**src/rtl/led_sweep_scheduler.sv**
```systemverilog
// rtl/led_sweep_scheduler.sv - round-robin shared LED bank pattern sequencer
// Optional hold-to-play abort: define LED_ABORT_ON_RELEASE_EN.
module led_sweep_scheduler #(
    parameter int N_REQ    = 4,
    parameter int NUM_LED  = 8,
    parameter int STEP_DIV = 4
) (
    input  logic               clk,
    input  logic               rst,
    input  logic [N_REQ-1:0]   req,
    output logic [NUM_LED-1:0] led,
    output logic [N_REQ-1:0]   grant,
    output logic               busy,
    output logic               done,
    output logic               abort
);
    localparam int IDX_W  = $clog2(N_REQ);
    localparam int STEP_W = (NUM_LED > 1) ? $clog2(NUM_LED) : 1;
    localparam int DIV_W  = (STEP_DIV > 1) ? $clog2(STEP_DIV) : 1;

    localparam logic [1:0] ST_IDLE = 2'd0;
    localparam logic [1:0] ST_RUN  = 2'd1;
    localparam logic [1:0] ST_GAP  = 2'd2;

    logic [1:0]         state_q, state_d;
    logic [N_REQ-1:0]   req_q;
    logic [N_REQ-1:0]   pending_q, pending_d;
    logic [N_REQ-1:0]   grant_q, grant_d;
    logic [IDX_W-1:0]   own_q, own_d;
    logic [IDX_W-1:0]   last_q, last_d;
    logic [STEP_W-1:0]  step_q, step_d;
    logic [DIV_W-1:0]   div_q, div_d;
    logic [NUM_LED-1:0] led_q, led_d;
    logic               done_q, done_d;

    logic [N_REQ-1:0]   rise;
    logic [IDX_W-1:0]   pick;
    logic [IDX_W-1:0]   idx_v;
    logic               div_end;
    logic               rel;

    function automatic logic [NUM_LED-1:0] pat(input logic [IDX_W-1:0] g,
                                               input logic [STEP_W-1:0] s);
        logic [NUM_LED-1:0] r;
        r = '0;
        for (int i = 0; i < NUM_LED; i++) begin
            case (int'(g) % 4)
                0:       r[i] = (i == int'(s));
                1:       r[i] = (i == NUM_LED - 1 - int'(s));
                2:       r[i] = (i <= int'(s));
                default: r[i] = ((i % 2) == (int'(s) % 2));
            endcase
        end
        return r;
    endfunction

    assign rise    = req & ~req_q;
    assign div_end = (div_q == DIV_W'(STEP_DIV - 1));
    assign busy    = (state_q == ST_RUN) || (state_q == ST_GAP);
    assign led     = led_q;
    assign grant   = grant_q;
    assign done    = done_q;

`ifdef LED_ABORT_ON_RELEASE_EN
    logic abort_q;
    assign rel   = busy && !req_q[own_q];
    assign abort = abort_q;
`else
    assign rel   = 1'b0;
    assign abort = 1'b0;
`endif

    // Walk downward so the nearest pending index after last_q wins.
    always_comb begin
        pick  = '0;
        idx_v = '0;
        for (int i = N_REQ; i >= 1; i--) begin
            idx_v = IDX_W'((int'(last_q) + i) % N_REQ);
            if (pending_q[idx_v]) pick = idx_v;
        end
    end

    always_comb begin
        state_d   = state_q;
        pending_d = pending_q | rise;
        grant_d   = grant_q;
        own_d     = own_q;
        last_d    = last_q;
        step_d    = step_q;
        div_d     = div_q;
        led_d     = led_q;
        done_d    = 1'b0;
        case (state_q)
            ST_IDLE: begin
                if (pending_q != '0) begin
                    own_d     = pick;
                    grant_d   = N_REQ'(1) << pick;
                    pending_d = (pending_q & ~(N_REQ'(1) << pick)) | rise;
                    step_d    = '0;
                    div_d     = '0;
                    led_d     = pat(pick, '0);
                    state_d   = ST_RUN;
                end
            end
            ST_RUN, ST_GAP: begin
                if (rel) begin
                    led_d   = '0;
                    grant_d = '0;
                    last_d  = own_q;
                    div_d   = '0;
                    state_d = ST_IDLE;
                end else if (!div_end) begin
                    div_d = div_q + DIV_W'(1);
                end else begin
                    div_d = '0;
                    if (state_q == ST_GAP) begin
                        grant_d = '0;
                        last_d  = own_q;
                        done_d  = 1'b1;
                        state_d = ST_IDLE;
                    end else if (step_q != STEP_W'(NUM_LED - 1)) begin
                        step_d = step_q + STEP_W'(1);
                        led_d  = pat(own_q, step_q + STEP_W'(1));
                    end else begin
                        led_d   = '0;
                        state_d = ST_GAP;
                    end
                end
            end
            default: begin
                state_d = ST_IDLE;
                grant_d = '0;
                led_d   = '0;
            end
        endcase
    end

    always_ff @(posedge clk or posedge rst) begin
        if (rst) begin
            state_q   <= ST_IDLE;
            req_q     <= '0;
            pending_q <= '0;
            grant_q   <= '0;
            own_q     <= '0;
            last_q    <= IDX_W'(N_REQ - 1);
            step_q    <= '0;
            div_q     <= '0;
            led_q     <= '0;
            done_q    <= 1'b0;
        end else begin
            state_q   <= state_d;
            req_q     <= req;
            pending_q <= pending_d;
            grant_q   <= grant_d;
            own_q     <= own_d;
            last_q    <= last_d;
            step_q    <= step_d;
            div_q     <= div_d;
            led_q     <= led_d;
            done_q    <= done_d;
        end
    end

`ifdef LED_ABORT_ON_RELEASE_EN
    always_ff @(posedge clk or posedge rst) begin
        if (rst) abort_q <= 1'b0;
        else     abort_q <= rel;
    end
`endif

endmodule
```
**config.mk**
```make
export PLATFORM = asap7
export DESIGN_NAME = led_sweep_scheduler
export DESIGN_NICKNAME = d
export VERILOG_FILES = /design/src/rtl/led_sweep_scheduler.sv
export SDC_FILE = /design/constraint.sdc
export NUM_CORES = 1
export LEC_CHECK = 0
export BUFFER_PORTS_ARGS = -buffer_cell BUFx4_ASAP7_75t_R
export CORE_MARGIN = 1.2
export CORE_UTILIZATION = 53
export CORNER = BC
export CTS_BUF_LIST = BUFx8_ASAP7_75t_R BUFx16f_ASAP7_75t_R
export DETAILED_ROUTE_END_ITERATION = 6
export GPL_TIMING_DRIVEN = 0
export PLACE_DENSITY_LB_ADDON = 0.05
export SLEW_MARGIN = 40
export SYNTH_ARGS = -nofsm -noshare
export SYNTH_HDL_FRONTEND = slang
export SYNTH_SLANG_ARGS = --single-unit
```
**constraint.sdc**
```tcl
# times in ps, capacitances in fF
create_clock -name clk -period 170 [get_ports clk]
set_input_delay 34 -clock clk [delete_from_list [all_inputs] [get_ports clk]]
set_output_delay 34 -clock clk [all_outputs]
set_load 10 [all_outputs]
```
# ---- Word level (Yosys, flattened, before mapping)
# Index checks and enable logic that the tools add are counted.
dict set report op_classes {
  add_sub_neg 7
  multipliers 0
  div_mod_pow 0
  magnitude_cmp 11
  n_eq_ne 28
  n_shift 1
  n_mux 50
  bitwise 6
  reduce_logical 18
}
# op n
set ops {}
lappend ops {{zero test 32 bit} 4}
lappend ops {{two-way mux 8 bit} 4}
lappend ops {{case mux 1 bit (3 select lines)} 8}
lappend ops {{two-way mux 2 bit} 10}
lappend ops {{two-way mux 4 bit} 5}
lappend ops {{equality test 4 bit (first input constant)} 4}
lappend ops {{case mux 8 bit (2 select lines)} 1}
lappend ops {{equality test 3 bit (first input constant)} 4}
lappend ops {{<= comparator 3 bit (first input constant)} 4}
lappend ops {{< comparator 2 x 3 -> 1 bit (second input constant)} 4}
lappend ops {{two-way mux 3 bit} 4}
lappend ops {{AND reduction 3 bit} 4}
lappend ops {{two-way mux 1 bit} 10}
lappend ops {{inequality test 2 bit (second input constant)} 5}
lappend ops {{bitwise AND 4 bit} 2}
lappend ops {{binary-select mux 1 bit (select 2 bit)} 4}
lappend ops {{equality test 2 bit (second input constant)} 4}
lappend ops {{equality test 3 x 4 -> 1 bit (first input constant)} 2}
lappend ops {{inverter 4 bit} 2}
lappend ops {{OR 4 bit} 2}
lappend ops {{case mux 2 bit (2 select lines)} 2}
lappend ops {{case mux 4 bit (2 select lines)} 1}
lappend ops {{adder 2 x 1 -> 2 bit (second input constant)} 3}
lappend ops {{equality test 2 x 1 -> 1 bit (second input constant)} 3}
lappend ops {{other kinds (20)} 25}
dict set report totals {
  regBits 32
  latchBits 0
  mem_bits_rw 0
  rom_bits 0
  in_bits 6
  memories 0
}

# ---- Depth between registers and ports, before layout
# Gate-level depths: netlist of the first run.
dict set report depth {
  ltp_word 13
  depth_mapped 7
  ltp_nobuf 5
}

# ---- Least setup slack after synthesis of the first run
# Ideal clock, no wire load.
dict set report synth_path {
  kind {register to register}
  startpoint {register state_q[0]}
  endpoint {register led_q[2] (netlist: led[2])}
  arrival_time_ps 173.1
  required_ps 155.2
  slack_ps -17.8
  path_stages_with_launch 7
  path_buffers 1
  synth_period_minus_slack_ps 187.8
  path_cell_list {DFFASRHQNx1 BUFx6f XOR2x2 AND2x4 OA21x2 AO21x1 OA22x2}
}
dict set report synth_via {
  elab_chain_len 4
  elab_cells_between_ends 9
  cone_classes {eq/ne: 5; mux: 1; reduce/logical: 3}
}
# item line
set synth_rtl {}
lappend synth_rtl {{start, declared} 25} ;# logic [1:0] state_q, state_d;
lappend synth_rtl {{start signal, assigned} 151} ;# state_q <= state_d;
lappend synth_rtl {{equality test 2 x 1 -> 1 bit or equality test 2 bit (tied branches)} {93, 116}}
lappend synth_rtl {{OR reduction 2 bit} 93} ;# case (state_q)
lappend synth_rtl {{inequality test 2 bit (no line)} --}
lappend synth_rtl {{AND reduction 3 bit (no line)} --}
lappend synth_rtl {{end signal, assigned} 159} ;# led_q <= led_d;
lappend synth_rtl {{end, declared} 33} ;# logic [NUM_LED-1:0] led_q, led_d;
# Several ways; a longest one is shown, not always the timed one.
# A chain may end at the register's enable or synchronous reset.

# ---- Final worst setup path of the first run
# Same ends and word-level chain as after synthesis.

==> results of run 1 <==
## how the worst min path moves through the flow
stage | start | cells after the start | end | slack, ps
after floorplan | req[0] | 0 | req_q[0]$_DFF_PP0_ | 24
after global placement | grant[2]$_DFFE_PP0P_ | 1 | grant[2]$_DFFE_PP0P_ | 38
after detailed placement | grant[2]$_DFFE_PP0P_ | 1 | grant[2]$_DFFE_PP0P_ | 38
after CTS | rst | 2 | req_q[3]$_DFF_PP0_ | 2
after global routing | rst | 2 | req_q[3]$_DFF_PP0_ | 1
final | rst | 2 | req_q[3]$_DFF_PP0_ | 2
## cell usage after synthesis (all sizes together)
cell type | n | area share [%]
AO21 | 20 | 6.3
TIELO | 1 | 0.16
OR2 | 4 | 1.3
AOI21 | 1 | 0.42
OR5 | 1 | 0.42
OA21 | 9 | 3.3
AO22 | 6 | 2.8
OA211 | 2 | 0.84
INV | 30 | 4.8
AND2 | 3 | 1.2
DFFASRHQN | 32 | 43
AOI221 | 2 | 1.5
BUF | 14 | 4.4
OAI21 | 10 | 4.2
TIEHI | 1 | 0.16
AND3 | 9 | 2.8
AND4 | 6 | 2.4
AOI22 | 2 | 1.0
NOR2 | 8 | 2.5
OR4 | 3 | 1.2
AO32 | 3 | 1.3
AO221 | 5 | 2.7
OA22 | 3 | 1.6
OAI22 | 3 | 1.6
NAND2 | 14 | 4.4
AND5 | 1 | 0.42
OR3 | 6 | 1.9
XOR2 | 2 | 1.2
## registers in the layout, indices dropped and copies added (netlist names)
signal     count
own_q          2
step_q         3
pending_q      4
grant          4
state_q        2
led            8
last_q         2
done           1
div_q          2
req_q          4
## timing repair
item / CTS / global route
resized for setup: 10 / 7
setup endpoints to repair: 18 / 15
setup buffers: 22 / 2
pin swaps: 16 / 8
## power groups by stage
stage	clock, uW	combinational (uW)	sequential [uW]
3_3_place_gp	0	21.0	212
2_1_floorplan	0	15.1	211
6_report	233	26.5	207
4_1_cts	236	25.6	207
5_1_grt	245	28.1	207
3_5_place_dp	0	24.9	211
## layout make-up
cell class | instances | area share (%)
inverter | 30 | 3.81
buffer | 13 | 3.45
clock inverter | 2 | 0.278
timing repair buffer | 46 | 12.9
multi-input combinational | 123 | 36.1
clock buffer | 5 | 2.38
tap | 52 | 4.13
sequential | 32 | 33.0
tie | 33 | 3.93
## placed cells by master, fill, tap and decap left out, types with 10 or more instances in the layout
master | netlist | final
AO21x1 | 20 | 19
BUFx3 | 5 | 22
BUFx4 | 0 | 18
BUFx6f | 2 | 12
DFFASRHQNx1 | 32 | 32
INVx1 | 29 | 26
NAND2x1 | 14 | 13
OAI21x1 | 10 | 10
TIEHIx1 | 1 | 32
## cell families (layout without fill, tap and decap cells)
| logic type | after synthesis | count (layout) | synth area share [%] |
|---|---|---|---|
| other cells | 2 | 33 | 0.314 |
| compound gates | 66 | 66 | 27.4 |
| xor+xnor | 2 | 2 | 1.15 |
| flops | 32 | 32 | 43.5 |
| buf+inv | 44 | 96 | 9.25 |
| simple gates | 55 | 55 | 18.4 |
## per-stage QoR
stage / hold WS (ps) / worst slack [ps] / cells
2_1_floorplan: 24.0 / -17.3 / 232
3_3_place_gp: 38.0 / -24.7 / 303
3_5_place_dp: 38.2 / -24.6 / 306
4_1_cts: 1.74 / -6.17 / 334
5_1_grt: 1.28 / -10.6 / 336
6_report: 1.76 / -7.29 / 336
## routing by layer
layer	part of all wire (%)	routed length (um)	vias up
M1	-	-	829
M2	36	199	1202
M3	51	278	164
M4	11	59	14
M5	1.6	9	0
M6	0	0	0
M7	0	0	-
==> qor.yml, run 1 <==
layout:
  antenna_cells: 0
  multi_input_area_um2: 13.3
  utilization_pct: 72.9
  final_nets: 290
  synthToLayoutAreaGrowth_pct: 31.7
  fill_cells: 269
  final-seq-area_um2: 12.1
  drive_gt1_share_pct: 35.6
  fin_area_um2: 36.7
synthesis:
  seq_area_frac_synth_pct: 43.5
  avgSynthCellArea_um2: 0.139
  synth_cell_types: 36
  ys_ff_latch: 32
  syn_area_um2: 27.9
  yosysWarnings: 1
  synth_cells: 201
grt:
  gr-total-overflow: 0
  top_usage_layer: "M2"
  grt_use_m3_pct: 15.7
  grt_pass1_vias: 1955
  grt_pass1_wl_um: 912
  gr-usage-m4_pct: 2.39
  grt_usage_pct: 7.67
  m2_usage_pct: 17.5
  grt_start_max_net_pins: 13
timing:
  tns_ps: -27.4
  fin_skew_ps: 2.65
  hold_violations: 0
  tightestPinTransition_ps: 45.6
  clock.fmax_mhz: 5640
  relSlewSlack_pct: 85.8
  rsz0062_at_grt: "yes"
  fin_crit_sh_pct: 104
  finalWorstSetupSlack_ps: -7.29
  final_max_slew_viol_count: 0
  setup_viol: 8
  min_period_ps: 177
clocking:
  cts_hold_buffers: 0
  ctsLongestPathBuffers: 2
  root_buffer: "BUFx8"
  clk_latency_ps: 36
  clk_pin_slew_worst_paths_ps: 11
  numCtsBuffers: 5
  cts_sinks: 32
  cts_tree: "built"
  cts_htree_levels: 2
worst_setup_path:
  crit_path_max_fanout: 3
  end_kind: "flop"
  cpMaxStageDelayCell: "DFFASRHQNx1"
  crit_buf_inv: 2
  crit_cells: 7
  critical_path.top_delay_family: "flip-flops"
  crit_type: "reg2reg"
  max_stage_delay_ps: 45
  ff2ff_path_depth: 7
  critPathLaunch: "state_q[0]$_DFFE_PP0P_"
  critPathRequiredTime_ps: 191
  critPathArrivalTime_ps: 199
  timing.rr.start: "state_q[0]$_DFFE_PP0P_"
  crit_chain: "BUFx6f > XOR2x2 > BUFx3 > AND2x4 > OA21x2 > AO21x1 > OA22x2"
  timing.reg2reg.setup_slack_ps: -7
  crit_end: "led[2]$_DFFE_PP0P_"
  cp-start-kind: "flop"
  reg2reg_to: "led[2]$_DFFE_PP0P_"
power_and_ir_drop:
  peakVddDrop_mv: 3.54
  p_clk_share_pct: 50.0
  switching_share_pct: 24.8
  power_frac_seq_pct: 44.3
  total_power_uw: 467
  p_switching_uw: 116
  leakage_uw: 0.0255
  comb_power_share_pct: 5.7
  p_per_area_nw_per_um2: 12700
  p_int_uw: 351
detailed_routing:
  antenna_left: 0
  drt_pass1_iterations: 2
  drtIter0Drc: 34
  drc: 0
  via_per_inst: 6.57
  vias: 2209
  avgRoutedWirePerCell_um: 1.63
  wirelength_um: 547
floorplan:
  coreArea_um2: 50.4
  io_pins: 21
  dieArea_um2: 93.2
  fp.dieW_um: 9.65
  floorplan.initialDensity_pct: 55.3
  die_y_um: 9.65
  row_count: 26
placed_design:
  portBuffers: 19
  dp_hpwl_um: 393
  placed_cell_area_um2: 33.1
  routabilityCongestion: 0.518
status:
  outcome: "finished with violations"
  violations: "setup timing"
flow_run:
  maxCapViolCount: 0
worst_hold_path:
  hold_class: "in2async"
(Power assumes the default switching activity.)
==> run 2, diff against run 1 <==
--- a/config.mk
+++ b/config.mk
@@ -7,7 +7,7 @@
 export LEC_CHECK = 0
 export BUFFER_PORTS_ARGS = -buffer_cell BUFx4_ASAP7_75t_R
 export CORE_MARGIN = 1.2
-export CORE_UTILIZATION = 53
+export CORE_UTILIZATION = 59
 export CORNER = BC
 export CTS_BUF_LIST = BUFx8_ASAP7_75t_R BUFx16f_ASAP7_75t_R
 export DETAILED_ROUTE_END_ITERATION = 6
==> constraint.sdc (replaced) <==
# times in ps, capacitances in fF
create_clock -name clk -period 190 [get_ports clk]
set_input_delay 38 -clock clk [delete_from_list [all_inputs] [get_ports clk]]
set_output_delay 38 -clock clk [all_outputs]
set_load 10 [all_outputs]
==> run 2 against run 1 <==
Effect of this change:
- the run now ends clean
- critical endpoint is now led[7]$_DFFE_PP0P_
- count of clock-buffer cells in the layout did not move
- global-route usage rose by 0.15 points
- routed wire length fell by 1.5%
- highest routed layer unchanged
==> qor.yml, run 2 (synthesized netlist as in run 1, its figures left out) <==
floorplan:
  dieArea_um2: 86.0
  io_pins: 21
  fp.dieW_um: 9.28
  die_y_um: 9.28
  coreArea_um2: 44.1
  floorplan.initialDensity_pct: 63.3
  row_count: 24
worst_setup_path:
  reg2reg_to: "led[7]$_DFFE_PP0P_"
  max_stage_delay_ps: 52
  timing.rr.start: "pending_q[2]$_DFF_PP0_"
  crit_chain: "AND4x2 > OR2x2 > BUFx6f > OA21x2 > OR2x2 > OA22x2"
  crit_path_max_fanout: 8
  critPathArrivalTime_ps: 212
  path_common_cell: "OR2x2"
  critPathRequiredTime_ps: 213
  crit_buf_inv: 1
  ff2ff_path_depth: 6
  cpMaxStageDelayCell: "DFFASRHQNx1"
  end_kind: "flop"
  timing.reg2reg.setup_slack_ps: 0.3
  crit_type: "reg2reg"
  cp-start-kind: "flop"
  critical_path.top_delay_family: "simple AND/OR/NAND/NOR gates"
timing:
  tightestPinTransition_ps: 60.4
  rsz0062_at_grt: "yes"
  min_period_ps: 190
  fin_crit_sh_pct: 99.8
  clock.fmax_mhz: 5270
  relSlewSlack_pct: 81.1
  fin_skew_ps: 2.52
  finalWorstSetupSlack_ps: 0.339
  final_max_slew_viol_count: 0
  setup_viol: 0
  tns_ps: 0
  hold_violations: 0
worst_hold_path:
  worstHoldStart: "req[2]"
  hold_path_end: "req_q[2]$_DFF_PP0_"
  hold_class: "in2reg"
  worstHoldPathCells: 1
layout:
  layout_common_cells: "32 x DFFASRHQNx1, 32 x TIEHIx1, 29 x INVx1, 20 x AO21x1, 18 x BUFx4"
  final_cells: 320
  final_nets: 277
  synthToLayoutAreaGrowth_pct: 25.8
  largest_register_ffs: 8
  multi_input_area_um2: 13.2
  fill_cells: 204
  drive_gt1_share_pct: 31.3
  utilization_pct: 79.6
  antenna_cells: 0
  final-seq-area_um2: 12.1
clocking:
  root_buffer: "BUFx8"
  clk_latency_ps: 36
  numCtsBuffers: 5
  cts_sinks: 32
  cts_tree: "built"
  ctsLongestPathBuffers: 2
  cts_htree_levels: 2
  clk_pin_slew_worst_paths_ps: 12
detailed_routing:
  drt_pass1_iterations: 3
  wirelength_um: 539
  drc: 0
  drtIter0Drc: 107
  dr_wl_m3_um: 273
  avgRoutedWirePerCell_um: 1.68
  drt-m2-wl_um: 200
  vias: 2194
  antenna_left: 0
  via_per_inst: 6.86
  dr_wl_m4_um: 52
grt:
  grt_pass1_vias: 1855
  grt_start_max_net_pins: 15
  grt_usage_pct: 7.81
  grt_pass1_wl_um: 878
  gr-total-overflow: 0
power_and_ir_drop:
  peakVddDrop_mv: 4.73
  leakage_uw: 0.0229
  p_per_area_nw_per_um2: 12400
placed_design:
  dp_hpwl_um: 391
  dp_slack_ps: -3.88
  place_inst: 302
  portBuffers: 19
  routabilityCongestion: 0.522
status:
  outcome: "finished, final reports clean"
flow_run:
  maxCapViolCount: 0
## run 2: changes by cell type in the layout (fill, tap and decap cells not counted), sizes merged
cell  change
INV       +1
BUF      -13
## run 2: through the flow
stage	instance area, um^2	total power [uW]	hold WS, ps
finish	35.1	434	6.07
global route	35.1	443	5.04
CTS	34.6	435	6.49
detailed placement	33.0	211	38.9
global placement	32.6	208	38.4
floorplan	29.2	203	28.0
## run 2: area by class of cell
class	count	share of cell area (%)
inverter	30	3.82
clock buffer	5	2.49
tap	48	3.99
buffer	14	3.53
clock inverter	3	0.623
timing repair buffer	32	9.39
multi-input combinational	123	37.5
sequential	32	34.6
tie	33	4.11
## run 2: timing repair
item / in CTS / in global routing
setup buffers: 5 / 5
resized for setup: 2 / 1
hold buffers: 0 / 0
pin swaps: 1 / 1
gates cloned: 0 / 0
endpoints found under the setup margin: 3 / 5
## run 2: where the power goes
| part | switching, uW | leakage [uW] | internal, uW |
|---|---|---|---|
| sequential | 0.880 | 0.00373 | 184 |
| clock | 100 | 0.000908 | 126 |
| combinational | 15.5 | 0.0183 | 7.41 |
## run 2: worst max path at each step
| stage | startpoint | to | slack (ps) | cells past startpoint |
|---|---|---|---|---|
| CTS | state_q[1]$_DFFE_PP0P_ | led[7]$_DFFE_PP0P_ | 1 | 6 |
| global placement | state_q[1]$_DFFE_PP0P_ | led[7]$_DFFE_PP0P_ | -6 | 6 |
| detailed placement | state_q[1]$_DFFE_PP0P_ | led[7]$_DFFE_PP0P_ | -4 | 6 |
| finish | pending_q[2]$_DFF_PP0_ | led[7]$_DFFE_PP0P_ | 0.3 | 6 |
| floorplan | state_q[0]$_DFFE_PP0P_ | led[2]$_DFFE_PP0P_ | 2 | 6 |
| global route | state_q[1]$_DFFE_PP0P_ | led[7]$_DFFE_PP0P_ | -2 | 6 |
## run 2: routing by layer
layer | global-route usage (%) | share of wire [%] | vias up
M1 | - | - | 804
M2 | 19.0 | 37 | 1247
M3 | 14.6 | 51 | 129
M4 | 2.44 | 9.6 | 14
M5 | 2.10 | 2.2 | 0
M6 | 0 | 0 | 0
M7 | 0 | 0 | -
==> run 3, diff against run 2 <==
--- a/config.mk
+++ b/config.mk
@@ -6,8 +6,10 @@
 export NUM_CORES = 1
 export LEC_CHECK = 0
 export BUFFER_PORTS_ARGS = -buffer_cell BUFx4_ASAP7_75t_R
+export CELL_PAD_IN_SITES_DETAIL_PLACEMENT = 0
+export CELL_PAD_IN_SITES_GLOBAL_PLACEMENT = 2
 export CORE_MARGIN = 1.2
-export CORE_UTILIZATION = 59
+export CORE_UTILIZATION = 40
 export CORNER = BC
 export CTS_BUF_LIST = BUFx8_ASAP7_75t_R BUFx16f_ASAP7_75t_R
 export DETAILED_ROUTE_END_ITERATION = 6
==> run 3 against run 2 <==
Effect of this change:
- largest power group unchanged
- largest cell class unchanged
- critical path type unchanged
- sequential cell count is the same
- first-iteration DRC count shrank 69%
- total power grew 0.85%
- final cell count grew 3.8%
- clock power grew 4%
==> qor.yml, run 3 (synthesized netlist as in run 1, its figures left out) <==
status:
  outcome: "finished, final reports clean"
grt:
  grt_pass1_wl_um: 936
  gr-total-overflow: 0
  grt_start_max_net_pins: 33
  grt_usage_pct: 6.43
  grt_pass1_vias: 1900
worst_setup_path:
  critPathArrivalTime_ps: 208
  crit_type: "reg2reg"
  path_common_cell: "OR2x2"
  critPathRequiredTime_ps: 212
  crit_path_max_fanout: 8
  max_stage_delay_ps: 52
  cpMaxStageDelayCell: "DFFASRHQNx1"
  end_kind: "flop"
  crit_chain: "AND4x2 > OR2x2 > BUFx6f > OA21x2 > OR2x2 > OA22x2"
  cp-start-kind: "flop"
clocking:
  cts_hold_buffers: 0
  cts_tree: "built"
  numCtsBuffers: 5
  clk_latency_ps: 36
  root_buffer: "BUFx8"
  cts_htree_levels: 2
  clk_pin_slew_worst_paths_ps: 11
  ctsLongestPathBuffers: 2
  cts_sinks: 32
timing:
  min_period_ps: 186
  relSlewSlack_pct: 67.5
  setup_viol: 0
  fin_skew_ps: 1.97
  clock.fmax_mhz: 5370
  final_max_slew_viol_count: 0
  tightestPinTransition_ps: 104
  fin_crit_sh_pct: 98.0
  hold_violations: 0
floorplan:
  io_pins: 21
  row_count: 30
  die_y_um: 10.8
  dieArea_um2: 116
  fp.dieW_um: 10.8
  coreArea_um2: 66.9
  floorplan.initialDensity_pct: 41.7
power_and_ir_drop:
  p_per_area_nw_per_um2: 12400
  comb_power_share_pct: 4.4
  p_switching_uw: 105
  p_clk_share_pct: 53.3
  p_int_uw: 333
  switching_share_pct: 23.9
  total_power_uw: 438
  leakage_uw: 0.0231
  power_frac_seq_pct: 42.3
  peakVddDrop_mv: 3.31
placed_design:
  portBuffers: 19
  place_inst: 311
  dp_hpwl_um: 408
  routabilityCongestion: 0.530
layout:
  multi_input_area_um2: 13.2
  synthToLayoutAreaGrowth_pct: 26.8
  fill_cells: 387
  final_nets: 277
  layout_common_cells: "32 x DFFASRHQNx1, 32 x TIEHIx1, 29 x INVx1, 19 x AO21x1"
  final-seq-area_um2: 12.1
  final_cells: 332
  largest_register_ffs: 8
  antenna_cells: 0
  drive_gt1_share_pct: 31.6
detailed_routing:
  drt_pass1_iterations: 2
  drc: 0
  vias: 2117
  drtIter0Drc: 33
  antenna_left: 0
  via_per_inst: 6.38
  avgRoutedWirePerCell_um: 1.74
  wirelength_um: 577
flow_run:
  maxCapViolCount: 0
worst_hold_path:
  hold_class: "in2reg"
run 3: power groups by stage:
stage,clock (uW),sequential (uW),combinational [uW]
floorplan,0,189,13.5
global placement,0,189,18.8
detailed placement,0,189,18.9
CTS,236,185,18.9
global route,244,185,20.6
finish,234,185,19.2
run 3: cell type report:
cell class / count / area share, %
plain buffers: 14 / 3.51
clock buffers: 6 / 2.97
clock inverters: 2 / 0.247
inverters: 30 / 3.88
multi-input cells: 123 / 37.2
flip-flops and latches: 32 / 34.3
well taps: 60 / 4.95
tie cells: 33 / 4.08
repair buffers: 32 / 8.82
run 3: path summary, 6_finish.rpt:
| path | startpoint | end | slack, ps | cells past startpoint |
|---|---|---|---|---|
| setup / recovery | pending_q[3]$_DFF_PP0_ | led[7]$_DFFE_PP0P_ | 4 | 6 |
| hold / removal | req[2] | req_q[2]$_DFF_PP0_ | 6 | 1 |
| setup reg to reg | pending_q[3]$_DFF_PP0_ | led[7]$_DFFE_PP0P_ | 4 | 6 |
| hold reg to reg | grant[2]$_DFFE_PP0P_ | grant[2]$_DFFE_PP0P_ | 39 | 1 |
| max in group asynchronous | rst | last_q[0]$_DFFE_PP1P_ | 114 | 2 |
| min in group asynchronous | rst | pending_q[1]$_DFF_PP0_ | 30 | 2 |
run 3: per-stage QoR:
step,instance area [um^2],worst slack (ps),util (%),hold WS (ps),setup TNS [ps]
after CTS,34.6,-1.66,51.7,6.41,-1.66
final,35.4,3.85,52.8,6.11,0
after detailed placement,33.0,-5.63,49.2,38.9,-7.85
after floorplan,29.2,2.18,-,28.0,0
after global placement,32.9,-6.48,49.2,38.0,-10.3
after global routing,35.4,-0.322,52.8,5.38,-0.322
run 3: per-layer routing:
| metal | routed length, um | up-vias | global-route usage (%) | share of wire, % |
|---|---|---|---|---|
| M2 | 249 | 1194 | 16.2 | 43 |
| M5 | 13 | 0 | 1.78 | 2.3 |
| M4 | 51 | 14 | 2.17 | 8.8 |
| M3 | 262 | 105 | 11.4 | 45 |
| M7 | 0 | - | 0 | 0 |
| M1 | - | 804 | - | - |
| M6 | 0 | 0 | 0 | 0 |
run 3: what timing repair did:
action | 4_1_cts | 5_1_grt
setup buffers | 5 | 8
pin swaps | 2 | 3
setup endpoints to repair | 4 | 5
resized for setup | 3 | 2
run 3: critical path: cells and delay by family (launching register included):
family          cells  cell delay (ps)
simple gates        3               65
buf+inv             1               14
compound gates      2               39
flops               1               52
